===== src/rtl/sd_clk_switch_ctrl_if.sv =====
// rtl/sd_clk_switch_ctrl_if.sv - request/status bundle between SD host logic and the clock switch controller
//
// Purpose: groups the clock-switch request inputs and the registered status outputs.
// Signals:
//   ireq_fast  requested SD clock level (1 = fast, 0 = slow)
//   ibus_idle  1 = no SD command/data transfer in progress
//   ilock      PLL lock status of the SD clock source
//   oclk_sel   clock divider select (0 = slow, 1 = fast)
//   oclk_en    SD clock output gate enable
//   obusy      switch sequence in progress
//   odone      one-cycle pulse at sequence completion
// Modports: master = host side (drives requests), slave = controller side.
interface sd_clk_switch_ctrl_if;
  logic ireq_fast;
  logic ibus_idle;
  logic ilock;
  logic oclk_sel;
  logic oclk_en;
  logic obusy;
  logic odone;

  modport master (
    output ireq_fast,
    output ibus_idle,
    output ilock,
    input  oclk_sel,
    input  oclk_en,
    input  obusy,
    input  odone
  );

  modport slave (
    input  ireq_fast,
    input  ibus_idle,
    input  ilock,
    output oclk_sel,
    output oclk_en,
    output obusy,
    output odone
  );
endinterface


===== src/rtl/sd_clk_switch_ctrl.sv =====
// rtl/sd_clk_switch_ctrl.sv - glitch-free SD clock slow/fast switch sequencer
//
// Purpose: gates the SD clock, changes the divider select, waits for the clock
// source to settle and relock, then ungates the clock.
// Ports:
//   iclk  single rising-edge clock
//   irst  synchronous active-low reset
//   bus   sd_clk_switch_ctrl_if.slave (requests in, registered status out)
// Parameters:
//   GATE_CYCLES    cycles gated before the select changes (1..255)
//   SETTLE_CYCLES  minimum cycles gated after the select changes (1..255)
module sd_clk_switch_ctrl #(
  parameter int GATE_CYCLES   = 4,
  parameter int SETTLE_CYCLES = 16
) (
  input  logic                 iclk,
  input  logic                 irst,
  sd_clk_switch_ctrl_if.slave  bus
);

  localparam logic [1:0] ST_RUN    = 2'd0;
  localparam logic [1:0] ST_GATE   = 2'd1;
  localparam logic [1:0] ST_SETTLE = 2'd2;

  // The counter counts down to zero, so each state lasts load+1 cycles.
  localparam logic [7:0] GATE_LOAD   = 8'(GATE_CYCLES - 1);
  localparam logic [7:0] SETTLE_LOAD = 8'(SETTLE_CYCLES - 1);

  logic [1:0] state;
  logic [7:0] cnt;
  logic       target;
  logic       sel_q;
  logic       en_q;
  logic       busy_q;
  logic       done_q;

  logic       start;
  logic       cnt_expired;

  assign start       = (state == ST_RUN) && (bus.ireq_fast != sel_q) &&
                       bus.ibus_idle && bus.ilock;
  assign cnt_expired = (cnt == 8'd0);

  always_ff @(posedge iclk) begin
    if (!irst) begin
      state  <= ST_RUN;
      cnt    <= 8'd0;
      target <= 1'b0;
      sel_q  <= 1'b0;
      en_q   <= 1'b0;
      busy_q <= 1'b0;
      done_q <= 1'b0;
    end else begin
      done_q <= 1'b0;
      case (state)
        ST_RUN: begin
          if (start) begin
            target <= ~sel_q;
            state  <= ST_GATE;
            cnt    <= GATE_LOAD;
            en_q   <= 1'b0;
            busy_q <= 1'b1;
          end else begin
            // Clock runs only while the source is locked; lock loss gates it in place.
            en_q   <= bus.ilock;
            cnt    <= 8'd0;
            busy_q <= 1'b0;
          end
        end

        ST_GATE: begin
          en_q <= 1'b0;
          if (cnt_expired) begin
            sel_q <= target;
            state <= ST_SETTLE;
            cnt   <= SETTLE_LOAD;
          end else begin
            cnt <= cnt - 8'd1;
          end
        end

        ST_SETTLE: begin
          if (cnt_expired && bus.ilock) begin
            state  <= ST_RUN;
            cnt    <= 8'd0;
            en_q   <= 1'b1;
            busy_q <= 1'b0;
            done_q <= 1'b1;
          end else begin
            en_q <= 1'b0;
            // Hold at zero while waiting for lock rather than wrapping.
            if (!cnt_expired) begin
              cnt <= cnt - 8'd1;
            end
          end
        end

        default: begin
          state  <= ST_RUN;
          cnt    <= 8'd0;
          en_q   <= 1'b0;
          busy_q <= 1'b0;
        end
      endcase
    end
  end

  assign bus.oclk_sel = sel_q;
  assign bus.oclk_en  = en_q;
  assign bus.obusy    = busy_q;
  assign bus.odone    = done_q;

endmodule


===== src/flat_wrapper.sv =====
// flat-port wrapper written by rule: the top's interface ports become plain ports
module sd_clk_switch_ctrl_flat 
#(
  parameter int GATE_CYCLES   = 4,
  parameter int SETTLE_CYCLES = 16
)
  (iclk, irst, bus_ireq_fast, bus_ibus_idle, bus_ilock, bus_oclk_sel, bus_oclk_en, bus_obusy, bus_odone);
  sd_clk_switch_ctrl_if bus_i ();
  input  logic iclk;
  input  logic irst;
  input wire logic [$bits(bus_i.ireq_fast)-1:0] bus_ireq_fast;
  input wire logic [$bits(bus_i.ibus_idle)-1:0] bus_ibus_idle;
  input wire logic [$bits(bus_i.ilock)-1:0] bus_ilock;
  output wire logic [$bits(bus_i.oclk_sel)-1:0] bus_oclk_sel;
  output wire logic [$bits(bus_i.oclk_en)-1:0] bus_oclk_en;
  output wire logic [$bits(bus_i.obusy)-1:0] bus_obusy;
  output wire logic [$bits(bus_i.odone)-1:0] bus_odone;
  assign bus_i.ireq_fast = bus_ireq_fast;
  assign bus_i.ibus_idle = bus_ibus_idle;
  assign bus_i.ilock = bus_ilock;
  assign bus_oclk_sel = bus_i.oclk_sel;
  assign bus_oclk_en = bus_i.oclk_en;
  assign bus_obusy = bus_i.obusy;
  assign bus_odone = bus_i.odone;
  sd_clk_switch_ctrl #(.GATE_CYCLES(GATE_CYCLES), .SETTLE_CYCLES(SETTLE_CYCLES)) u_core (.iclk(iclk), .irst(irst), .bus(bus_i));
endmodule

===== config.mk =====
export PLATFORM = asap7
export DESIGN_NAME = sd_clk_switch_ctrl_flat
export DESIGN_NICKNAME = d
export VERILOG_FILES = /design/src/rtl/sd_clk_switch_ctrl_if.sv /design/src/rtl/sd_clk_switch_ctrl.sv /design/src/flat_wrapper.sv
export SDC_FILE = /design/constraint.sdc
export NUM_CORES = 1
export LEC_CHECK = 0
export BUFFER_PORTS_ARGS = -buffer_cell BUFx4_ASAP7_75t_R
export CAP_MARGIN = 20
export CORE_MARGIN = 0.5
export CORE_UTILIZATION = 56
export CORNER = TC
export DETAILED_ROUTE_END_ITERATION = 8
export PLACE_DENSITY = 0.82
export SLEW_MARGIN = 20
export SYNTH_ARGS = -nofsm -noshare
export SYNTH_HDL_FRONTEND = slang
export SYNTH_SLANG_ARGS = --single-unit

===== constraint.sdc =====
# times in ps, capacitances in fF
create_clock -name iclk -period 314 [get_ports iclk]
set_clock_uncertainty 20 [all_clocks]
set_input_delay 47.1 -clock iclk [delete_from_list [all_inputs] [get_ports iclk]]
set_output_delay 47.1 -clock iclk [all_outputs]
set_load 10 [all_outputs]

Word-level counts from Yosys, hierarchy flattened
Cells that the tools add are included.
{ "op_classes": {"bitwise": 2, "n_reduce_logical": 11, "addsub": 1, "n_mux": 15, "n_eq_ne": 7} }
{ "op_table": {"columns": ["cell", "count"], "rows": [
  ["2-to-1 mux 8 bit", 3],
  ["case mux 8 bit (3 select lines)", 1],
  ["zero test 8 bit", 1],
  ["2-to-1 mux 2 bit", 4],
  ["AND reduction 2 bit", 4],
  ["subtractor 8 x 1 -> 8 bit, second input constant", 1],
  ["inequality test 2 x 1 -> 1 bit, second input constant", 3],
  ["case mux 2 bit (3 select lines)", 1],
  ["logical AND 1 bit", 4],
  ["2-to-1 mux 1 bit", 4],
  ["inequality test 3 bit, second input constant", 1],
  ["case mux 1 bit (3 select lines)", 1],
  ["AND reduction 3 bit", 1],
  ["equality test 2 x 1 -> 1 bit, second input constant", 1],
  ["equality test 2 bit, second input constant", 1],
  ["zero test 2 bit", 1],
  ["NOT 1 bit", 2],
  ["case mux 1 bit (2 select lines)", 1],
  ["inequality test 1 bit", 1]
]} }
{ "word_totals": {"output_inout_bits": 4, "ff_bits": 15} }

Depth between registers and ports, before layout
Gate-level depths: netlist of the first run.
{ "depth": {"depth_word": 6, "depth_mapped": 5} }

Least setup slack after synthesis of the first run
No wires, ideal clock.
{ "synth_timing": {"path_kind": "flip-flop to flip-flop", "startpoint": "reg u_core.cnt[4]", "endpoint": "reg u_core.cnt[5]", "setup_slack_ps": 53.9, "required_ps": 273.7, "path_buffers": 1, "period_less_slack_ps": 260.1, "stages_incl_launch_ff": 6, "setup_time_ps": 20.3, "t_arrival_ps": 219.8, "cell_sequence": "DFFHQNx1 AND4x2 AND4x1 BUFx3 OR3x1 AND3x1"} }
{ "synth_via": {"elab_chain_cells": 4, "word_cells_on_any_way": 8, "cone_classes": "add/sub (1); eq/ne (1); mux (4); reduce/logical (2)"} }
{ "synth_rtl": {"columns": ["element", "line", "rtl"], "rows": [
  ["start: declaration", "sd_clk_switch_ctrl.sv:30", "logic [7:0] cnt;"],
  ["start signal: assignment", "sd_clk_switch_ctrl.sv:78", "cnt <= cnt - 8'd1;"],
  ["start signal: assignment", "sd_clk_switch_ctrl.sv:93", "cnt <= cnt - 8'd1;"],
  ["subtractor 8 x 1 -> 8 bit or zero test 8 bit (tied branches)", "sd_clk_switch_ctrl.sv:78, sd_clk_switch_ctrl.sv:93, sd_clk_switch_ctrl.sv:42", null],
  ["2-to-1 mux 8 bit or logical AND 1 bit (tied branches)", "sd_clk_switch_ctrl.sv:92, sd_clk_switch_ctrl.sv:83", null],
  ["2-to-1 mux 8 bit", "sd_clk_switch_ctrl.sv:83", "if (cnt_expired && bus.ilock) begin"],
  ["case mux 8 bit (3 select lines)", "sd_clk_switch_ctrl.sv:55", "case (state)"]
]} }
Several ways; a longest one is shown, not always the timed one. The select of a mux whose other input is x is not followed.
A chain may end at the register's enable or synchronous reset.

Worst setup path in the final report of the first run
{ "layout_timing": {"startpoint": "reg u_core.cnt[5]", "endpoint": "reg u_core.cnt[7]"} }
The elaborated chain is that of the path after synthesis.

==> metrics, run 1 <==
GRT Overall Usage 8.247%; filler cell count 101; min Tclk post-route 274.2 ps; Area Overhead vs Synth 16.77%; register area share after synthesis 38.41%; maximum resistive drop on vdd around 3400 uV; Setup crit end kind register; Std-Cell Rows 16; Worst R2R Start u_core.cnt[5]$_SDFFE_PN0P_; CP arrival 286 ps; drt first pass iters 3; FFs w/ async S/R, synth 0%; most common cell in the netlist DFFHQNx1; Min Hold Slack 10.75 ps; hold buffer count at CTS 0; # diodes 0; final setup margin ~40 ps; Post-synth top cells 15 x DFFHQNx1, 12 x INVx1, 8 x AND2x2, 7 x AND3x1, 6 x AO21x1; Placer Congestion 0.4825; Clock Pin Slew Worst Setup and Hold Paths 26 ps; total wire length about 170 um; vias per inst 6.076; Worst Hold Class in2reg; unrepaired setup endpoints after global routing no; DRC 0; H-tree Lvls 1; DPL Wire Length 131.1 um; syn_nets 93; yosys warns 1; Die Width approximately 5.5 um; initial cell density of the core 59.53%; # setup viols final 0; Hold EP u_core.bus.oclk_en$_SDFF_PN0_; CP Data Required Time approximately 330 ps; max frequency roughly 3.6 GHz; CTS Buffer Depth 2; wire per inst 1.298 um; power per cell area ~10000 mW/mm^2; Cell variety after synth 23; remaining antenna violation count 0; area leader, netlist DFFHQNx1; worst slew pin tran 69.92 ps; chip height between 5 and 6 um; r2r endpoint u_core.cnt[7]$_SDFFE_PN0P_; Slew Limit Fails 0; Max Cap Viol 0; number of stages on the worst hold path 2; top post-synthesis cells by area DFFHQNx1 38%, AND2x2 6.1%, AND3x1 5.4%; Reg2Reg Setup Slack ~40 ps; Num CTS Buffers 3; I/O Buffers 8; I/O pins 9; placed insts around 130; global route total overflow 0; CTS tree built; Resize count post-CTS 0; Iter 0 DRT Violations 18; synthesized cell area 11.39 um^2; hold path startpoint bus_ilock; post-CTS setup buffers 0; largest net degree at the start of global routing 15; Max-slew headroom 78.15%; setup_tns 0 ps; worst-skew pair later-pin latency 43 ps; Fin. Hold Viols 0; post-synth top area share 38.41%; Root Buffer BUFx2; # nets final about 110; Pleak 12.18 nW; first-pass GRT wire length 300 um; worst r2r path cells 4; Syn Inst Count approximately 90; vias in the first global route 792; synthesis-stage register bit count 15; Die ar. 30.35 um^2; via count 796; share of post-route cells with drive strength above 1 33.33%; Setup CP Type reg2reg; period utilization 87.31%; Mean Syn Cell Area approximately 0.13 um^2; status finished, final reports clean; fin cells 131; Top FF cell, synth DFFHQNx1; Max FO, Critical Path 7; core area 19.13 um^2; clock sink count 15; startpoint class of the critical path register; DP Worst Slack 39.01 ps; Pwr Total roughly 0.13 mW
placed cells by master, fill, tap and decap left out, types with 3 or more instances in the layout:
cell type  netlist  final
AND4x1           4      4
OAI21x1          4      4
DFFHQNx1        15     15
OA211x2          3      3
BUFx2            1      4
AO32x1           3      3
AND3x1           7      7
NAND2x1          3      3
AO21x1           6      6
AND2x2           8      8
XNOR2x2          3      3
INVx1           12     12
AND4x2           3      3
BUFx4            0      8
OR3x1            4      4
critical path, cell delays in order (launching register included):
cell      delay [ps]
DFFHQNx1          74
AND4x2            56
AND4x1            62
OR3x1             26
AND3x1            24
stage by stage:
stage          util (%)  area [um^2]
2_1_floorplan         -        11.39
3_3_place_gp      67.99        13.01
3_5_place_dp      67.99        13.01
4_1_cts           69.51        13.30
5_1_grt           69.51        13.30
6_report          69.51        13.30
how the worst max path moves through the flow:
stage | startpoint | cells past startpoint | to
after floorplan | u_core.cnt[4]$_SDFFE_PN0P_ | 5 | u_core.cnt[5]$_SDFFE_PN0P_
after global placement | u_core.cnt[5]$_SDFFE_PN0P_ | 4 | u_core.cnt[5]$_SDFFE_PN0P_
after detailed placement | u_core.cnt[5]$_SDFFE_PN0P_ | 4 | u_core.cnt[5]$_SDFFE_PN0P_
after CTS | u_core.cnt[5]$_SDFFE_PN0P_ | 4 | u_core.cnt[7]$_SDFFE_PN0P_
after global routing | u_core.cnt[5]$_SDFFE_PN0P_ | 4 | u_core.cnt[7]$_SDFFE_PN0P_
final | u_core.cnt[5]$_SDFFE_PN0P_ | 4 | u_core.cnt[7]$_SDFFE_PN0P_
area by class of cell:
class	count	area (um^2)	share of cell area, %
well taps	32	0.9331	7.018
flip-flops and latches	15	4.374	32.89
inverters	12	0.5249	3.947
multi-input cells	58	6.182	46.49
repair buffers	10	0.9914	7.456
clock buffers	4	0.2916	2.193
cells by family (layout without fill, tap and decap cells):
group / count (synthesis) / count (layout) / synth area share (%)
xor+xnor: 3 / 3 / 4.225
simple gates: 36 / 36 / 31.11
buf+inv: 15 / 26 / 7.298
compound gates: 19 / 19 / 18.95
flops: 15 / 15 / 38.41
state kept, by name (all words and copies together) (netlist names):
register	cells
u_core.bus.obusy	1
u_core.bus.oclk_en	1
u_core.bus.oclk_sel	1
u_core.bus.odone	1
u_core.cnt	8
u_core.state	2
u_core.target	1
layer usage:
| metal | vias to the layer above | wire [um] | global-route usage (%) |
|---|---|---|---|
| M7 | - | 0 | 0 |
| M6 | 0 | 0 | 0 |
| M5 | 0 | 6 | 3.653 |
| M4 | 9 | 10 | 2.651 |
| M3 | 28 | 85 | 17.03 |
| M2 | 427 | 68 | 16.91 |
| M1 | 332 | - | - |
power breakdown:
group / leakage [nW] / internal [mW] / switching [mW]
registers: 3.32 / 0.0607 / 0.00306
clock network: 0.273 / 0.0130 / 0.0174
logic: 8.59 / 0.0176 / 0.0191
No activity file was read; power rests on OpenSTA's default activity.
==> run 2: changes to the inputs <==
Settings changed: CORE_UTILIZATION 56 to 40, HOLD_SLACK_MARGIN from default to 3.0, PLACE_DENSITY 0.82 to 0.64.
==> metrics, run 2 (synthesized netlist as in run 1, its figures left out) <==
Area Overhead vs Synth 18.31%; Setup CP Type reg2reg; largest register by flop count u_core.cnt; Clock Pin Slew Worst Setup and Hold Paths 27 ps (about the same); I/O pins 9 (unchanged); wire per inst 1.204 um (-7.2%); power per cell area 9723 mW/mm^2 (-1.2%); I/O Buffers 8 (unchanged); clock sink count 15 (unchanged); vias per inst 5.628 (-7.4%); Max Cap Viol 0 (unchanged); Worst Setup SP u_core.cnt[5]$_SDFFE_PN0P_; M3 Wirelength 76 um (-11%); CTS tree built; hold buffer count at CTS 0 (unchanged); DRC 0 (unchanged); Die Width 6.335 um (+15%); startpoint class of the critical path register; first-pass GRT wire length 290 um (-3.3%); worst-skew pair later-pin latency 43 ps (about the same); routed wl M4 14 um (+40%); Resize count post-CTS 0 (unchanged); Max-slew headroom 79.00% (+0.85 points); Std-Cell Rows 19 (+3); Slew Limit Fails 0 (unchanged); CP Data Required Time 325 ps (about the same); largest net degree at the start of global routing 15 (unchanged); via count 771 (-3.1%); H-tree Lvls 1 (unchanged); commonest non-fill, non-tap cell in the layout DFFHQNx1; Worst Hold Class in2reg; filler cell count 128 (+27%); Placer Congestion 0.4924 (+2.1%); total wire length 165 um (-2.9%); # setup viols final 0 (unchanged); global route total overflow 0 (unchanged); # diodes 0 (unchanged); CTS Buffer Depth 2 (unchanged); share of post-route cells with drive strength above 1 33.33% (unchanged); unrepaired setup endpoints after global routing no; biggest regs u_core.cnt x8, u_core.state x2; DPL Wire Length 121.8 um (-7.1%); hold path startpoint bus_ilock; Iter 0 DRT Violations 10 (-8); Die ar. 40.13 um^2 (+32%); post-CTS setup buffers 0 (unchanged); core area 27.15 um^2 (+42%); chip height 6.335 um (+15%); WL M2 70 um (+2.9%); fin util 49.62% (-20 points); vias in the first global route 741 (-6.4%); Fin. Hold Viols 0 (unchanged); Pleak 12.18 nW (unchanged); Max FO, Critical Path 7 (unchanged); period utilization 87.47% (+0.15 points); setup_tns 0 ps (unchanged); worst slew pin tran 67.20 ps (-2.714 ps); max reg flops 8 (unchanged); most frequent cells in the layout 15 x DFFHQNx1, 12 x INVx1, 8 x AND2x2, 8 x BUFx4, 7 x AND3x1; GRT Overall Usage 5.680% (-2.6 points); remaining antenna violation count 0 (unchanged); status finished, final reports clean; # nets final 105 (unchanged); Root Buffer BUFx2; Worst R2R Start u_core.cnt[5]$_SDFFE_PN0P_; initial cell density of the core 41.94% (-18 points); CP arrival 286 ps (about the same); max frequency 3.641 GHz (-0.18%); min Tclk post-route 274.6 ps (+0.4814 ps); drt first pass iters 2 (-1); Setup crit end kind register; maximum resistive drop on vdd 4062 uV (+18%); Num CTS Buffers 3 (unchanged)
==> run 2: cell counts in the layout (fill, tap and decap cells not counted) <==
Identical to the previous run, type by type.
==> run 2: where the power goes <==
| part | internal (mW) | total (mW) | leakage [nW] | switching [mW] |
|---|---|---|---|---|
| Sequential | 0.0607 | 0.0637 | 3.32 | 0.00306 |
| Clock | 0.0130 | 0.0305 | 0.273 | 0.0176 |
| Combinational | 0.0176 | 0.0367 | 8.59 | 0.0191 |
| Total | 0.0912 | 0.131 | 12.2 | 0.0397 |
==> run 2: cell type report <==
class | instances | area (um^2) | area share [%]
timing repair buffer | 10 | 0.9914 | 7.359
multi-input combinational | 58 | 6.182 | 45.89
tap | 38 | 1.108 | 8.225
clock buffer | 4 | 0.2916 | 2.165
sequential | 15 | 4.374 | 32.47
inverter | 12 | 0.5249 | 3.896
==> run 2: through the flow <==
step | hold slack [ps] | cells | cell area, um^2 | power [mW] | worst slack (ps)
after floorplan | 29.87 | 88 | 11.39 | 0.09834 | 53.93
after global placement | 50.38 | 133 | 13.18 | 0.1026 | 43.54
after detailed placement | 49.53 | 133 | 13.18 | 0.1027 | 40.52
after CTS | 9.947 | 137 | 13.47 | 0.1320 | 41.37
after global routing | 8.922 | 137 | 13.47 | 0.1357 | 32.91
final | 11.62 | 137 | 13.47 | 0.1310 | 39.36
==> run 2: worst max-delay path, stage by stage (launching register included) <==
cell      delay (ps)
DFFHQNx1          74
AND4x2            56
AND4x1            61
OR3x1             26
AND3x1            24
==> run 2: worst paths after layout <==
check	slack, ps	endpoint	depth (start not counted)
worst min-delay path	12	u_core.bus.oclk_en$_SDFF_PN0_	2
worst max register to register	39	u_core.cnt[7]$_SDFFE_PN0P_	4
worst min register to register	50	u_core.bus.oclk_en$_SDFF_PN0_	1
worst max-delay path	39	u_core.cnt[7]$_SDFFE_PN0P_	4
==> run 2: per-layer routing <==
layer	global-route usage, %	vias up	part of all wire, %
M7	0	-	0
M6	0	0	0
M5	2.019	0	1.8
M4	3.306	6	8.5
M3	9.677	38	46
M2	13.23	395	42
M1	-	332	-
==> run 3: changes to the inputs <==
Settings changed: RECOVER_POWER from default to 50.
==> metrics, run 3 (synthesized netlist as in run 1, its figures left out) <==
status finished, final reports clean; Root Buffer BUFx2; GR Util M2 13.23% (unchanged); worst-skew pair later-pin latency 43 ps (about the same); CTS Buffer Depth 2 (unchanged); Setup crit end kind register; CTS tree built; # setup viols final 0 (unchanged); Max FO, Critical Path 7 (unchanged); Slew Limit Fails 0 (unchanged); Pint 0.09040 mW (-0.92%); unrepaired setup endpoints after global routing no; initial cell density of the core 41.94% (unchanged); Fin. Hold Viols 0 (unchanged); GR peak layer M2; largest net degree at the start of global routing 15 (unchanged); worst-path cell chain AND4x1, AND4x1, OR3x1, AND3x1; remaining antenna violation count 0 (unchanged); CP arrival 292 ps (+6 ps); clock network power share 23.5% (+0.2 points); sw frac 30.52% (+0.18 points); Area Overhead vs Synth 17.03%; GRT Overall Usage 5.680% (unchanged); fin cells 137 (unchanged); Worst Hold Class in2reg; worst slew pin tran 66.86 ps (-0.3403 ps); period utilization 89.30% (+1.8 points); min Tclk post-route 280.4 ps (+5.752 ps); GRT M3 Usage 9.677% (unchanged); Setup CP Type reg2reg; Max stage delay cell, worst path DFFHQNx1; Iter 0 DRT Violations 14 (+4); maximum resistive drop on vdd 4028 uV (-0.83%); Pleak 11.74 nW (-3.6%); DP Worst Slack 40.52 ps (unchanged); startpoint class of the critical path register; I/O pins 9 (unchanged); setup_tns 0 ps (unchanged); chip height 6.335 um (unchanged); final setup margin 33.61 ps (-5.752 ps); most frequent cells in the layout 15 x DFFHQNx1, 12 x INVx1, 9 x BUFx2; core area 27.15 um^2 (unchanged); DRC 0 (unchanged); Resize count post-CTS 0 (unchanged); Reg2Reg Setup Slack 34 ps (-6 ps); biggest regs u_core.cnt x8, u_core.state x2; Comb power frac 27.6% (-0.4 points); Min Hold Slack 11.54 ps (-0.07140 ps); vias per inst 5.708 (+1.4%); largest register by flop count u_core.cnt; hold buffer count at CTS 0 (unchanged); first-pass GRT wire length 290 um (unchanged); clock sink count 15 (unchanged); Std-Cell Rows 19 (unchanged); Pwr Total 0.1301 mW (-0.66%); DPL Wire Length 121.8 um (unchanged); DP Area 13.18 um^2 (unchanged); most frequent CP cell AND4x1; wire per inst 1.197 um (-0.61%); drt first pass iters 2 (unchanged); I/O Buffers 8 (unchanged); global route total overflow 0 (unchanged); share of post-route cells with drive strength above 1 32.32% (-1.0 points); placed insts 133 (unchanged); max frequency 3.566 GHz (-2.1%); CP Data Required Time 325 ps (about the same); total wire length 164 um (-0.61%); commonest non-fill, non-tap cell in the layout DFFHQNx1; Die Width 6.335 um (unchanged); fin util 49.09% (-0.54 points); buffer and inverter count on the worst path 0 (unchanged); power per cell area 9764 mW/mm^2 (+0.42%); post-CTS setup buffers 0 (unchanged); Placer Congestion 0.4924 (unchanged); Max-slew headroom 79.11% (+0.11 points); max reg flops 8 (unchanged); filler cell count 131 (+2.3%); Die ar. 40.13 um^2 (unchanged); M4 GRT Util 3.306% (unchanged); # diodes 0 (unchanged); H-tree Lvls 1 (unchanged); via count 782 (+1.4%); cell area after layout 13.33 um^2 (-1.1%); # nets final 105 (unchanged); vias in the first global route 741 (unchanged); Num CTS Buffers 3 (unchanged); Sw Pwr 0.03971 mW (about the same); Max Cap Viol 0 (unchanged); Clock Pin Slew Worst Setup and Hold Paths 27 ps (about the same); Top delay family on crit path simple AND/OR/NAND/NOR gates; share of power burned in registers 49.0% (+0.4 points); Slowest Stage Delay on Critical Path 74 ps (about the same)
[run 3: cell types whose count changed in the layout (fill, tap and decap cells not counted)]
cell    change
AND4x2      -1
BUFx2       +5
AND4x1      +1
BUFx4       -4
BUFx3       -1
[run 3: per-layer routing]
layer	vias to the layer above	wire, um
M1	332	-
M2	405	70
M3	39	75
M4	6	14
M5	0	3
M6	0	0
M7	-	0
[run 3: final timing paths]
check / startpoint / to / cells past startpoint
min reg2reg: u_core.state[0]$_SDFFE_PN0P_ / u_core.bus.oclk_en$_SDFF_PN0_ / 1
max reg2reg: u_core.cnt[5]$_SDFFE_PN0P_ / u_core.cnt[7]$_SDFFE_PN0P_ / 4
min: bus_ilock / u_core.bus.oclk_en$_SDFF_PN0_ / 2
max: u_core.cnt[5]$_SDFFE_PN0P_ / u_core.cnt[7]$_SDFFE_PN0P_ / 4
[run 3: layout make-up]
type                       count  area [um^2]  share of cell area (%)
multi-input combinational     58        6.167                   46.28
sequential                    15        4.374                   32.82
tap                           38        1.108                   8.315
inverter                      12       0.5249                   3.939
clock buffer                   4       0.2916                   2.188
timing repair buffer          10       0.8602                   6.455
[run 3: power by group through the flow]
stage / Sequential, mW / Combinational, mW / Clock, mW
after global placement: 0.0662 / 0.0364 / 0
after detailed placement: 0.0661 / 0.0366 / 0
after floorplan: 0.0659 / 0.0324 / 0
final: 0.0637 / 0.0359 / 0.0305
after global routing: 0.0639 / 0.0377 / 0.0331
after CTS: 0.0637 / 0.0367 / 0.0316
[run 3: worst reg2reg max path, stage delays in order, from the launching register on]
cell,delay (ps)
DFFHQNx1,74
AND4x1,60
AND4x1,63
OR3x1,27
AND3x1,24
